### src/rtl/cpu_pkg.sv
// Shared definitions for the MIPS-style datapath: opcodes, immediate
// extension modes, instruction field positions and the decode bundle.
package cpu_pkg;

    // Major opcodes, instr[31:26]
    localparam logic [5:0] OP_RTYPE = 6'h00;
    localparam logic [5:0] OP_BEQ   = 6'h04;
    localparam logic [5:0] OP_BNE   = 6'h05;
    localparam logic [5:0] OP_ADDI  = 6'h08;
    localparam logic [5:0] OP_ADDIU = 6'h09;
    localparam logic [5:0] OP_SLTI  = 6'h0A;
    localparam logic [5:0] OP_ANDI  = 6'h0C;
    localparam logic [5:0] OP_ORI   = 6'h0D;
    localparam logic [5:0] OP_XORI  = 6'h0E;
    localparam logic [5:0] OP_LUI   = 6'h0F;
    localparam logic [5:0] OP_LW    = 6'h23;
    localparam logic [5:0] OP_SW    = 6'h2B;

    // How the 16-bit immediate is widened to 32 bits
    typedef enum logic [1:0] {
        EXT_SIGN  = 2'd0,
        EXT_ZERO  = 2'd1,
        EXT_UPPER = 2'd2
    } ext_mode_t;

    // Instruction field bit positions
    localparam int OPC_HI   = 31;
    localparam int OPC_LO   = 26;
    localparam int RS_HI    = 25;
    localparam int RS_LO    = 21;
    localparam int RT_HI    = 20;
    localparam int RT_LO    = 16;
    localparam int RD_HI    = 15;
    localparam int RD_LO    = 11;
    localparam int SHAMT_HI = 10;
    localparam int SHAMT_LO = 6;
    localparam int FUNCT_HI = 5;
    localparam int FUNCT_LO = 0;
    localparam int IMM_HI   = 15;
    localparam int IMM_LO   = 0;

    // Registered decode bundle handed to execute
    typedef struct packed {
        logic [5:0]  opcode;
        logic [4:0]  rs;
        logic [4:0]  rt;
        logic [4:0]  rd;
        logic [4:0]  shamt;
        logic [5:0]  funct;
        logic [31:0] imm;
        ext_mode_t   ext_mode;
        logic        rtype;
        logic [31:0] pc4;
    } decode_t;

endpackage

### src/rtl/imm_ext.sv
// Widens a 16-bit immediate to 32 bits according to the selected mode.
module imm_ext
    import cpu_pkg::*;
(
    input  logic [15:0] imm_i,
    input  ext_mode_t   mode_i,
    output logic [31:0] ext_o
);

    // Pick sign, zero or upper-half placement; unknown modes fall back to sign
    always_comb begin
        ext_o = {{16{imm_i[15]}}, imm_i};
        case (mode_i)
            EXT_ZERO:  ext_o = {16'h0000, imm_i};
            EXT_UPPER: ext_o = {imm_i, 16'h0000};
            default:   ext_o = {{16{imm_i[15]}}, imm_i};
        endcase
    end

endmodule

### src/rtl/id_stage.sv
// Registered instruction-decode stage: one-entry pipeline register with a
// valid/ready handshake on both sides, immediate extension and a saturating
// count of back-pressure cycles.
module id_stage
    import cpu_pkg::*;
#(
    parameter int DATA_W      = 32,
    parameter int STALL_CNT_W = 16
) (
    input  logic                   clk,
    input  logic                   rst_n,
    input  logic                   flush,
    input  logic                   in_valid,
    output logic                   in_ready,
    input  logic [DATA_W-1:0]      in_instr,
    input  logic [DATA_W-1:0]      in_pc4,
    output logic                   out_valid,
    input  logic                   out_ready,
    output logic [5:0]             out_opcode,
    output logic [4:0]             out_rs,
    output logic [4:0]             out_rt,
    output logic [4:0]             out_rd,
    output logic [4:0]             out_shamt,
    output logic [5:0]             out_funct,
    output logic [DATA_W-1:0]      out_imm,
    output logic [1:0]             out_ext_mode,
    output logic                   out_rtype,
    output logic [DATA_W-1:0]      out_pc4,
    output logic [STALL_CNT_W-1:0] stall_cnt
);

    localparam logic [STALL_CNT_W-1:0] STALL_MAX = {STALL_CNT_W{1'b1}};
    localparam logic [STALL_CNT_W-1:0] STALL_ONE = {{(STALL_CNT_W-1){1'b0}}, 1'b1};

    logic                   valid_q, valid_d;
    decode_t                bundle_q, bundle_d;
    logic [STALL_CNT_W-1:0] stall_q, stall_d;

    logic                   load;
    ext_mode_t              mode_sel;
    logic [31:0]            imm_val;
    logic [5:0]             opcode;

    assign in_ready = !valid_q || out_ready;
    assign load     = in_valid && in_ready && !flush;
    assign opcode   = in_instr[OPC_HI:OPC_LO];

    // Opcode-to-extension lookup: logical immediates zero-extend, LUI goes high
    always_comb begin
        mode_sel = EXT_SIGN;
        case (opcode)
            OP_ANDI, OP_ORI, OP_XORI: mode_sel = EXT_ZERO;
            OP_LUI:                   mode_sel = EXT_UPPER;
            default:                  mode_sel = EXT_SIGN;
        endcase
    end

    imm_ext u_imm_ext (
        .imm_i  (in_instr[IMM_HI:IMM_LO]),
        .mode_i (mode_sel),
        .ext_o  (imm_val)
    );

    // Next state: flush beats load, load beats drain; data only moves on load
    always_comb begin
        valid_d  = valid_q;
        bundle_d = bundle_q;
        stall_d  = stall_q;

        if (flush) begin
            valid_d = 1'b0;
        end else if (load) begin
            valid_d = 1'b1;
        end else if (out_ready) begin
            valid_d = 1'b0;
        end

        if (load) begin
            bundle_d.opcode   = opcode;
            bundle_d.rs       = in_instr[RS_HI:RS_LO];
            bundle_d.rt       = in_instr[RT_HI:RT_LO];
            bundle_d.rd       = in_instr[RD_HI:RD_LO];
            bundle_d.shamt    = in_instr[SHAMT_HI:SHAMT_LO];
            bundle_d.funct    = in_instr[FUNCT_HI:FUNCT_LO];
            bundle_d.imm      = imm_val;
            bundle_d.ext_mode = mode_sel;
            bundle_d.rtype    = (opcode == OP_RTYPE);
            bundle_d.pc4      = in_pc4;
        end

        // Count back-pressure cycles, sticking at all-ones
        if (valid_q && !out_ready && (stall_q != STALL_MAX)) begin
            stall_d = stall_q + STALL_ONE;
        end
    end

    // State registers; reset discards any held entry immediately
    always_ff @(posedge clk or negedge rst_n) begin
        if (!rst_n) begin
            valid_q  <= 1'b0;
            bundle_q <= '0;
            stall_q  <= '0;
        end else begin
            valid_q  <= valid_d;
            bundle_q <= bundle_d;
            stall_q  <= stall_d;
        end
    end

    assign out_valid    = valid_q;
    assign out_opcode   = bundle_q.opcode;
    assign out_rs       = bundle_q.rs;
    assign out_rt       = bundle_q.rt;
    assign out_rd       = bundle_q.rd;
    assign out_shamt    = bundle_q.shamt;
    assign out_funct    = bundle_q.funct;
    assign out_imm      = bundle_q.imm;
    assign out_ext_mode = bundle_q.ext_mode;
    assign out_rtype    = bundle_q.rtype;
    assign out_pc4      = bundle_q.pc4;
    assign stall_cnt    = stall_q;

endmodule

### config.mk
export PLATFORM = asap7
export DESIGN_NAME = id_stage
export DESIGN_NICKNAME = d
export VERILOG_FILES = /design/src/rtl/cpu_pkg.sv /design/src/rtl/imm_ext.sv /design/src/rtl/id_stage.sv
export SDC_FILE = /design/constraint.sdc
export NUM_CORES = 1
export LEC_CHECK = 0
export BUFFER_PORTS_ARGS = -buffer_cell BUFx4_ASAP7_75t_R
export CAP_MARGIN = 20
export CORE_UTILIZATION = 50
export CORNER = TC
export DETAILED_ROUTE_END_ITERATION = 7
export PLACE_DENSITY = 0.78
export SYNTH_ARGS = -nofsm -noshare
export SYNTH_HDL_FRONTEND = slang
export SYNTH_HIERARCHICAL = 1
export SYNTH_MINIMUM_KEEP_SIZE = 0
export SYNTH_SLANG_ARGS = --single-unit
### constraint.sdc
# times in ps, capacitances in fF
create_clock -name clk -period 290 [get_ports clk]
set_clock_uncertainty 5 [all_clocks]
set_input_delay 0 -clock clk [delete_from_list [all_inputs] [get_ports clk]]
set_output_delay 0 -clock clk [all_outputs]
set_load 1 [all_outputs]
==> results of run 1 <==
==> layer usage <==
layer	GRT usage	vias to the layer above	wire, um
M7	0	-	0
M6	0	0	0
M3	0.2997	695	1270
M1	-	2736	-
M4	0.05039	138	333
M5	0.04746	0	138
M2	0.2635	3955	678
==> timing repair <==
item | CTS | global route
setup endpoints to repair | 0 | 68
setup buffers | 0 | 2
resized for setup | 0 | 2
hold buffers | 201 | 7
hold endpoints to repair | 136 | 7
==> power groups by stage <==
| stage | clock network (W) | logic, W | registers, W |
|---|---|---|---|
| global route | 0.000548 | 0.000501 | 0.000520 |
| floorplan | 0 | 0.000209 | 0.000526 |
| global placement | 0 | 0.000418 | 0.000521 |
| finish | 0.000530 | 0.000481 | 0.000518 |
| detailed placement | 0 | 0.000422 | 0.000522 |
| CTS | 0.000528 | 0.000468 | 0.000515 |
==> final cells by class <==
class,instances,share of cell area
Clock buffer,27,0.03816
Sequential cell,116,0.3425
Multi-Input combinational cell,322,0.2328
Tap cell,94,0.02135
Tie cell,116,0.03952
Clock inverter,2,0.001136
Timing Repair Buffer,414,0.2824
Inverter,122,0.04213
==> cell families after synthesis <==
family / count (synthesis)
buffers and inverters: 152
XOR/XNOR: 10
other: 1
flip-flops: 116
AND/OR/NAND/NOR: 172
AO/OA/AOI/OAI: 140
==> metrics by stage <==
step	instance area [um^2]	total power, W	std cells	setup TNS [ps]
floorplan	87.04	0.0007343	706	0
global placement	107.9	0.0009394	974	0
detailed placement	107.9	0.0009444	974	0
CTS	127.6	0.001511	1204	0
global route	128.4	0.001569	1213	0
finish	128.4	0.001529	1213	-217.4
==> registers in the layout, summed over array words and instances (netlist names) <==
name	flops
out_shamt	5
out_rt	5
out_rtype	1
out_opcode	6
out_valid	1
stall_cnt	16
out_rd	5
out_pc4	32
out_imm	32
out_funct	6
out_rs	5
out_ext_mode	2
==> worst paths after layout <==
path,endpoint,depth (start not counted)
setup reg to reg,out_funct[3],6
hold reg to reg,stall_cnt[8],1
min in group asynchronous,out_imm[10],6
max in group asynchronous,stall_cnt[2],5
hold / removal,out_pc4[20],6
setup / recovery,out_funct[3],6
==> layout by cell type, fill, tap and decap left out, types with 2 or more instances in the layout <==
| cell type | count |
|---|---|
| AO21x2 | 10 |
| OR4x1 | 9 |
| BUFx3 | 17 |
| OR2x2 | 2 |
| OA21x2 | 4 |
| AOI21x1 | 4 |
| BUFx4 | 186 |
| XNOR2x2 | 8 |
| NOR2x1 | 7 |
| AO21x1 | 118 |
| NAND2x1 | 3 |
| BUFx10 | 21 |
| OA211x2 | 2 |
| INVx1 | 119 |
| AND4x1 | 4 |
| XNOR2x1 | 2 |
| AND5x1 | 3 |
| BUFx8 | 5 |
| INVx3 | 4 |
| AND3x1 | 5 |
| BUFx2 | 211 |
| OAI21x1 | 2 |
| TIEHIx1 | 116 |
| DFFASRHQNx1 | 116 |
| OR3x1 | 3 |
| AND2x2 | 130 |
==> worst register-to-register path: stages, from the launching register on <==
cell and delay (ps):
DFFASRHQNx1 70, NOR2x2 22, INVx3 16, AND3x1 36, BUFx8 38, AND2x2 76, AO21x1 16
==> flow_summary.ini, run 1 <==
[sta]
setup_violations = 35
fin_crit_sh = 1.035
worst_slack_ps = -10.28
drv_slew = 0
rsz0062_at_grt = no
fin_crit_ps = 300.3
max_slew_margin = 0.3620
holdWs_ps = 6.745
hold_violations = 0
worst_pin_slew_ps = 204.2
clock.fmax_mhz = 3330

[critical_path]
crit_chain = NOR2x2, INVx3, AND3x1, BUFx8, AND2x2, AO21x1
crit_slowest_cell = DFFASRHQNx1
cp-end-kind = flop
cp.required_ps = 347
critPathBufInv = 2
r2r_start = out_valid
critPathMaxStageDelay_ps = 70
crit_type = reg2reg
r2r_slack_ps = -10
cp_max_fo = 59
crit_start = out_valid
arrival_ps = 358
startpoint_type = flop
crit_family = simple AND/OR/NAND/NOR gates

[place]
dp.final_hpwl_um = 1387
io_buffers = 185
gp_routability_congestion = 0.5633
place_ws_ps = 16.14

[grt]
grt_usage = 0.1358
grt_max_degree = 60
grt_pass1_wl_um = 3684
grt_overflow = 0
grt_pass1_vias = 7323

[power_and_ir_drop]
p_seq_frac = 0.339
pwr-share-comb = 0.315
internal_power_w = 0.001098
clockPowerShare = 0.346
p_leak_nw = 108.1
p_sw_frac = 0.2816
cellPowerDensity_mw_per_mm2 = 11910
p_sw_w = 0.0004306
peakVddDrop_v = 0.005795

[routing]
ant_nets = 0
routed_wirelength_um = 2420
route.vias.total = 7524
dr.pass1.iters = 4
vias_per_cell = 6.203
first_iter_violations = 188
drc_errors = 0
wl_per_cell_um = 1.995

[min_path]
holdCritStartpoint = in_pc4[20]
hold_path.class = in2reg

[synth]
synth_xor_area_frac = 0.01991
syn_inst = 591
yosys.area_share.adder = 0
yosys_register_bits = 116
synth_comb_area_leader = simple AND/OR/NAND/NOR gates
synth_ff_type = DFFASRHQNx1
synth_async_sr_flop_share = 1.000
ys_types = 33
ys_seq_area_frac = 0.5362
synth_top_cell_area_share = 0.5362
yosysMostFrequentCell = AND2x2
synth_simple_gate_area_frac = 0.1899
yosys_warnings = 33
synth-compound-area-share = 0.1547
synth_area_leaders = DFFASRHQNx1 (54%), AND2x2 (14%), AO21x1 (13%)
syn-cell-area_um2 = 82.01
synth_area_per_cell_um2 = 0.1388
yosysTopAreaCell = DFFASRHQNx1
synth_common_cells = AND2x2 (130), INVx1 (119), AO21x1 (118)

[floorplanning]
io_pins = 186
num_rows = 47
die_x_um = 14.81
die_area_um2 = 219.2
core-area_um2 = 161.7
initial_core_util = 0.5071
die_h_um = 14.81

[clock_network]
cts.sinks = 116
cts_tree = built
cts_root_buf = BUFx4
cts_inserted_buffers = 17
path_clk_slew_ps = 14
worstSkewPairLatency_ps = 83
cts_buffer_depth = 2
h-tree-depth = 4

[final_layout]
fillers = 639
multiInputGateArea_um2 = 29.89
drive_gt1_frac = 0.5416
regArea_um2 = 43.97
diodes = 0
final_util = 0.7939
area_growth_pct = 56.55
fin_nets = 1178

[flow_run]
drv_cap = 0

[outcome]
status = finished with violations
violations = negative setup slack
Note: power is estimated with default switching activity, not from simulation.
==> run 2: changes to the inputs <==
==> constraint.sdc (replaced) <==
# times in ps, capacitances in fF
create_clock -name clk -period 290 [get_ports clk]
set_clock_uncertainty 5 [all_clocks]
set_input_delay 43.5 -clock clk [delete_from_list [all_inputs] [get_ports clk]]
set_output_delay 43.5 -clock clk [all_outputs]
set_load 1 [all_outputs]
==> run 2 against run 1 <==
  * The run now ends clean
  * Setup slack improved by 26 ps
  * Worst hold slack got worse by 1.8 ps
  * Flip-flop and latch count stayed put
  * Register-to-register slack better by 26 ps
  * Non-clock buffer count is 144 lower
  * Total power shrank 2.0%
  * Final cell count down 12%
  * Critical endpoint is now out_shamt[3]
  * Sequential share of layout area rose by 3.0 points
  * First-iteration DRC count decreased by 19%
  * Largest cell class unchanged
  * Clock-buffer cell count shrank 4
  * Global-route usage down 2.3 points
==> flow_summary.ini, run 2 (synthesis results as in run 1) <==
[outcome]
status = finished, final reports clean

[floorplanning]
io_pins = 186
core-area_um2 = 161.7
initial_core_util = 0.5071
die_x_um = 14.81
die_area_um2 = 219.2
num_rows = 47
die_h_um = 14.81

[routing]
ant_nets = 0
vias_per_cell = 6.033
drc_errors = 0
route.vias.total = 6467
first_iter_violations = 153
dr_wl_m3_um = 963
wl_m4_um = 256
wl_per_cell_um = 1.818
wl_m2_um = 630
dr.pass1.iters = 4
routed_wirelength_um = 1949

[sta]
drv_slew = 0
rsz0062_at_grt = no
fin_crit_sh = 0.9471
worst_pin_slew_ps = 195.7
clock.fmax_mhz = 3641
setup_violations = 0
max_slew_margin = 0.3885
hold_violations = 0
holdWs_ps = 4.901
fin_setup_tns_ps = 0
fin_crit_ps = 274.7

[clock_network]
cts.sinks = 116
cts_tree = built
ctsResizeCount = 0
cts_inserted_buffers = 17
h-tree-depth = 4
cts_root_buf = BUFx4
cts_buffer_depth = 2
hold_buffers = 42
worstSkewPairLatency_ps = 82
path_clk_slew_ps = 14
cts_setup_buffers = 0

[final_layout]
layout_common_cells = BUFx4 (186), AND2x2 (130), INVx1 (119)
drive_gt1_frac = 0.4755
diodes = 0
final_common_cell = BUFx4
stdcell_area_um2 = 118.2
area_growth_pct = 44.11
instances_no_fill = 1072
fin_nets = 1034

[critical_path]
reg2reg_depth = 6
r2r_slack_ps = 15
cp.required_ps = 347
cp-end-kind = flop
startpoint_type = flop
arrival_ps = 331
r2r_start = out_valid
cp_max_fo = 43
r2r_end = out_shamt[3]
crit_type = reg2reg

[place]
gp_routability_congestion = 0.5817
dp.final_hpwl_um = 1403
io_buffers = 185
place_area_um2 = 108.4
place_inst = 979

[power_and_ir_drop]
cellPowerDensity_mw_per_mm2 = 12680
peakVddDrop_v = 0.004949
p_leak_nw = 97.17
power_w = 0.001498

[grt]
grt_overflow = 0
grt_pass1_wl_um = 3095
grt_pass1_vias = 6361
grt_usage = 0.1126
grt_max_degree = 61

[min_path]
holdCritStartpoint = in_instr[10]
hold_path.class = in2reg
hold_depth = 3
min_to = out_shamt[4]

[flow_run]
drv_cap = 0
[run 2: final cells by class]
class / instances / area, um^2
fillers: 807 / 43.54
multi-input cells: 322 / 29.89
tie cells: 116 / 5.074
inverters: 122 / 5.409
clock buffers: 23 / 4.564
well taps: 94 / 2.741
clock inverters: 9 / 0.7582
repair buffers: 270 / 25.78
flip-flops and latches: 116 / 43.97
[run 2: how the worst max path moves through the flow]
stage,startpoint,end,slack (ps),cells past startpoint
2_1_floorplan,stall_cnt[14],stall_cnt[1],23,4
3_3_place_gp,in_instr[30],out_imm[21],-11,9
3_5_place_dp,in_instr[30],out_imm[20],-17,9
4_1_cts,out_valid,out_shamt[4],17,6
5_1_grt,out_valid,out_shamt[3],7,6
6_report,out_valid,out_shamt[3],15,6
[run 2: routing by layer]
layer / up-vias / share of wire / GRT usage
M1: 2451 / - / -
M2: 3440 / 0.32 / 0.2368
M3: 454 / 0.49 / 0.2237
M4: 122 / 0.13 / 0.05482
M5: 0 / 0.050 / 0.03901
M6: 0 / 0 / 0
M7: - / 0 / 0
[run 2: per-stage QoR]
| stage | util | worst slack, ps |
|---|---|---|
| finish | 0.7308 | 15.33 |
| global route | 0.7308 | 7.272 |
| CTS | 0.7222 | 17.49 |
| detailed placement | 0.6704 | -17.27 |
| global placement | 0.6704 | -10.76 |
| floorplan | - | 23.44 |
[run 2: power by group]
| part | internal (W) | total (W) | switching [W] |
|---|---|---|---|
| Sequential | 0.000484 | 0.000514 | 0.0000303 |
| Combinational | 0.000250 | 0.000439 | 0.000189 |
| Clock | 0.000337 | 0.000546 | 0.000209 |
[run 2: worst max-delay path: stages, from the launching register on]
cell and delay (ps):
DFFASRHQNx1 69, NOR2x2 22, INVx3 16, AND3x1 46
BUFx6f 44, AND2x2 29, AO21x1 16
==> run 3: changes to the inputs <==
CTS_BUF_LIST = BUFx16f_ASAP7_75t_R   (was unset)
SLEW_MARGIN = 20   (was unset)
==> run 3 against run 2 <==
  * First-iteration DRC count up 13%
  * Worst hold slack better by 7.8 ps
  * Via count is 4.5% lower
  * Wire length is 4.7% lower
  * Critical path type unchanged
  * Flip-flop and latch count unchanged
  * Register-to-register slack got worse by 2 ps
  * Largest cell class unchanged
  * Maximum frequency down 0.57%
  * Total power increased by 6.5%
==> flow_summary.ini, run 3 (synthesis results as in run 1) <==
[outcome]
status = finished, final reports clean

[power_and_ir_drop]
clockPowerShare = 0.411
p_seq_frac = 0.323
cellPowerDensity_mw_per_mm2 = 13870
p_sw_frac = 0.2840
p_leak_nw = 95.20
internal_power_w = 0.001142
power_w = 0.001595
pwr-share-comb = 0.266
peakVddDrop_v = 0.005093
p_sw_w = 0.0004531

[grt]
grt_max_degree = 61
grt_pass1_vias = 6112
grt_pass1_wl_um = 2994
grt_usage = 0.1087
grt_overflow = 0

[routing]
drc_errors = 0
wl_per_cell_um = 1.836
vias_per_cell = 6.100
dr.pass1.iters = 4
routed_wirelength_um = 1858
ant_nets = 0
route.vias.total = 6173
first_iter_violations = 173

[critical_path]
cp_max_fo = 43
startpoint_type = flop
cp-end-kind = flop
cp.required_ps = 321
crit_type = reg2reg
arrival_ps = 307

[final_layout]
multiInputGateArea_um2 = 29.89
fin_nets = 974
layout_common_cells = BUFx4 (185), AND2x2 (130), INVx1 (119)
diodes = 0
final_util = 0.7114
fillers = 868
area_growth_pct = 40.28
instances_no_fill = 1012
regArea_um2 = 43.97
final_common_cell = BUFx4
drive_gt1_frac = 0.4412

[sta]
max_slew_margin = 0.6138
hold_violations = 0
setup_violations = 0
clock.fmax_mhz = 3620
worst_pin_slew_ps = 123.6
rsz0062_at_grt = no
drv_slew = 0
fin_crit_ps = 276.3
holdWs_ps = 12.74
fin_crit_sh = 0.9526

[clock_network]
cts_tree = built
path_clk_slew_ps = 11
worstSkewPairLatency_ps = 58
cts_root_buf = BUFx16f
cts_inserted_buffers = 17
cts_buffer_depth = 2
h-tree-depth = 4
cts.sinks = 116

[floorplanning]
num_rows = 47
core-area_um2 = 161.7
io_pins = 186
initial_core_util = 0.5071
die_area_um2 = 219.2
die_h_um = 14.81
die_x_um = 14.81

[flow_run]
drv_cap = 0

[place]
io_buffers = 185
place_inst = 979
gp_routability_congestion = 0.5817
dp.final_hpwl_um = 1403

[min_path]
hold_path.class = in2async
-- run 3: final cells by class --
type / count / area share
tie cells: 116 / 0.04410
inverters: 122 / 0.04702
flip-flops and latches: 116 / 0.3822
multi-input cells: 322 / 0.2598
clock buffers: 17 / 0.04740
repair buffers: 210 / 0.1860
clock inverters: 15 / 0.009631
well taps: 94 / 0.02382
-- run 3: critical path, cell delays in order, from the launching register on --
cell         delay [ps]
DFFASRHQNx1          68
NOR2x2               22
INVx3                16
AND3x1               46
BUFx6f               43
AND2x2               30
AO21x1               16
-- run 3: through the flow --
| step | setup WS [ps] | area (um^2) | setup TNS (ps) |
|---|---|---|---|
| after floorplan | 23.44 | 87.04 | 0 |
| after global placement | -10.76 | 108.4 | -133.0 |
| after detailed placement | -17.27 | 108.4 | -214.3 |
| after CTS | 16.00 | 115.0 | 0 |
| after global routing | 6.418 | 115.1 | 0 |
| final | 13.75 | 115.1 | 0 |
-- run 3: routing by layer --
| layer | routed length (um) | up-vias | track usage | share of wire |
|---|---|---|---|---|
| M1 | - | 2331 | - | - |
| M7 | 0 | - | 0 | 0 |
| M2 | 622 | 3311 | 0.2321 | 0.33 |
| M4 | 246 | 118 | 0.05851 | 0.13 |
| M5 | 88 | 0 | 0.03574 | 0.047 |
| M6 | 0 | 0 | 0 | 0 |
| M3 | 901 | 413 | 0.2102 | 0.48 |
-- run 3: worst paths after layout --
kind	to	slack [ps]	cells after the start	start
max in group asynchronous	out_ext_mode[1]	166	3	rst_n
worst min register to register	out_rtype	53	1	out_rtype
worst max-delay path	out_shamt[3]	14	6	out_valid
min in group clk	out_valid	13	3	flush
worst min-delay path	out_imm[15]	13	2	rst_n
worst max register to register	out_shamt[3]	14	6	out_valid
-- run 3: what timing repair did --
action                                 4_1_cts  5_1_grt
setup buffers                                0        0
gates resized for setup                      0        0
endpoints found under the hold margin        0        4
hold buffers                                 0        1
-- run 3: power by group through the flow --
stage                     Sequential (W)  Combinational, W  Clock, W
after floorplan                 0.000526          0.000209         0
after global placement          0.000521          0.000420         0
after detailed placement        0.000522          0.000424         0
after CTS                       0.000516          0.000427  0.000662
after global routing            0.000519          0.000446  0.000679
final                           0.000515          0.000424  0.000656
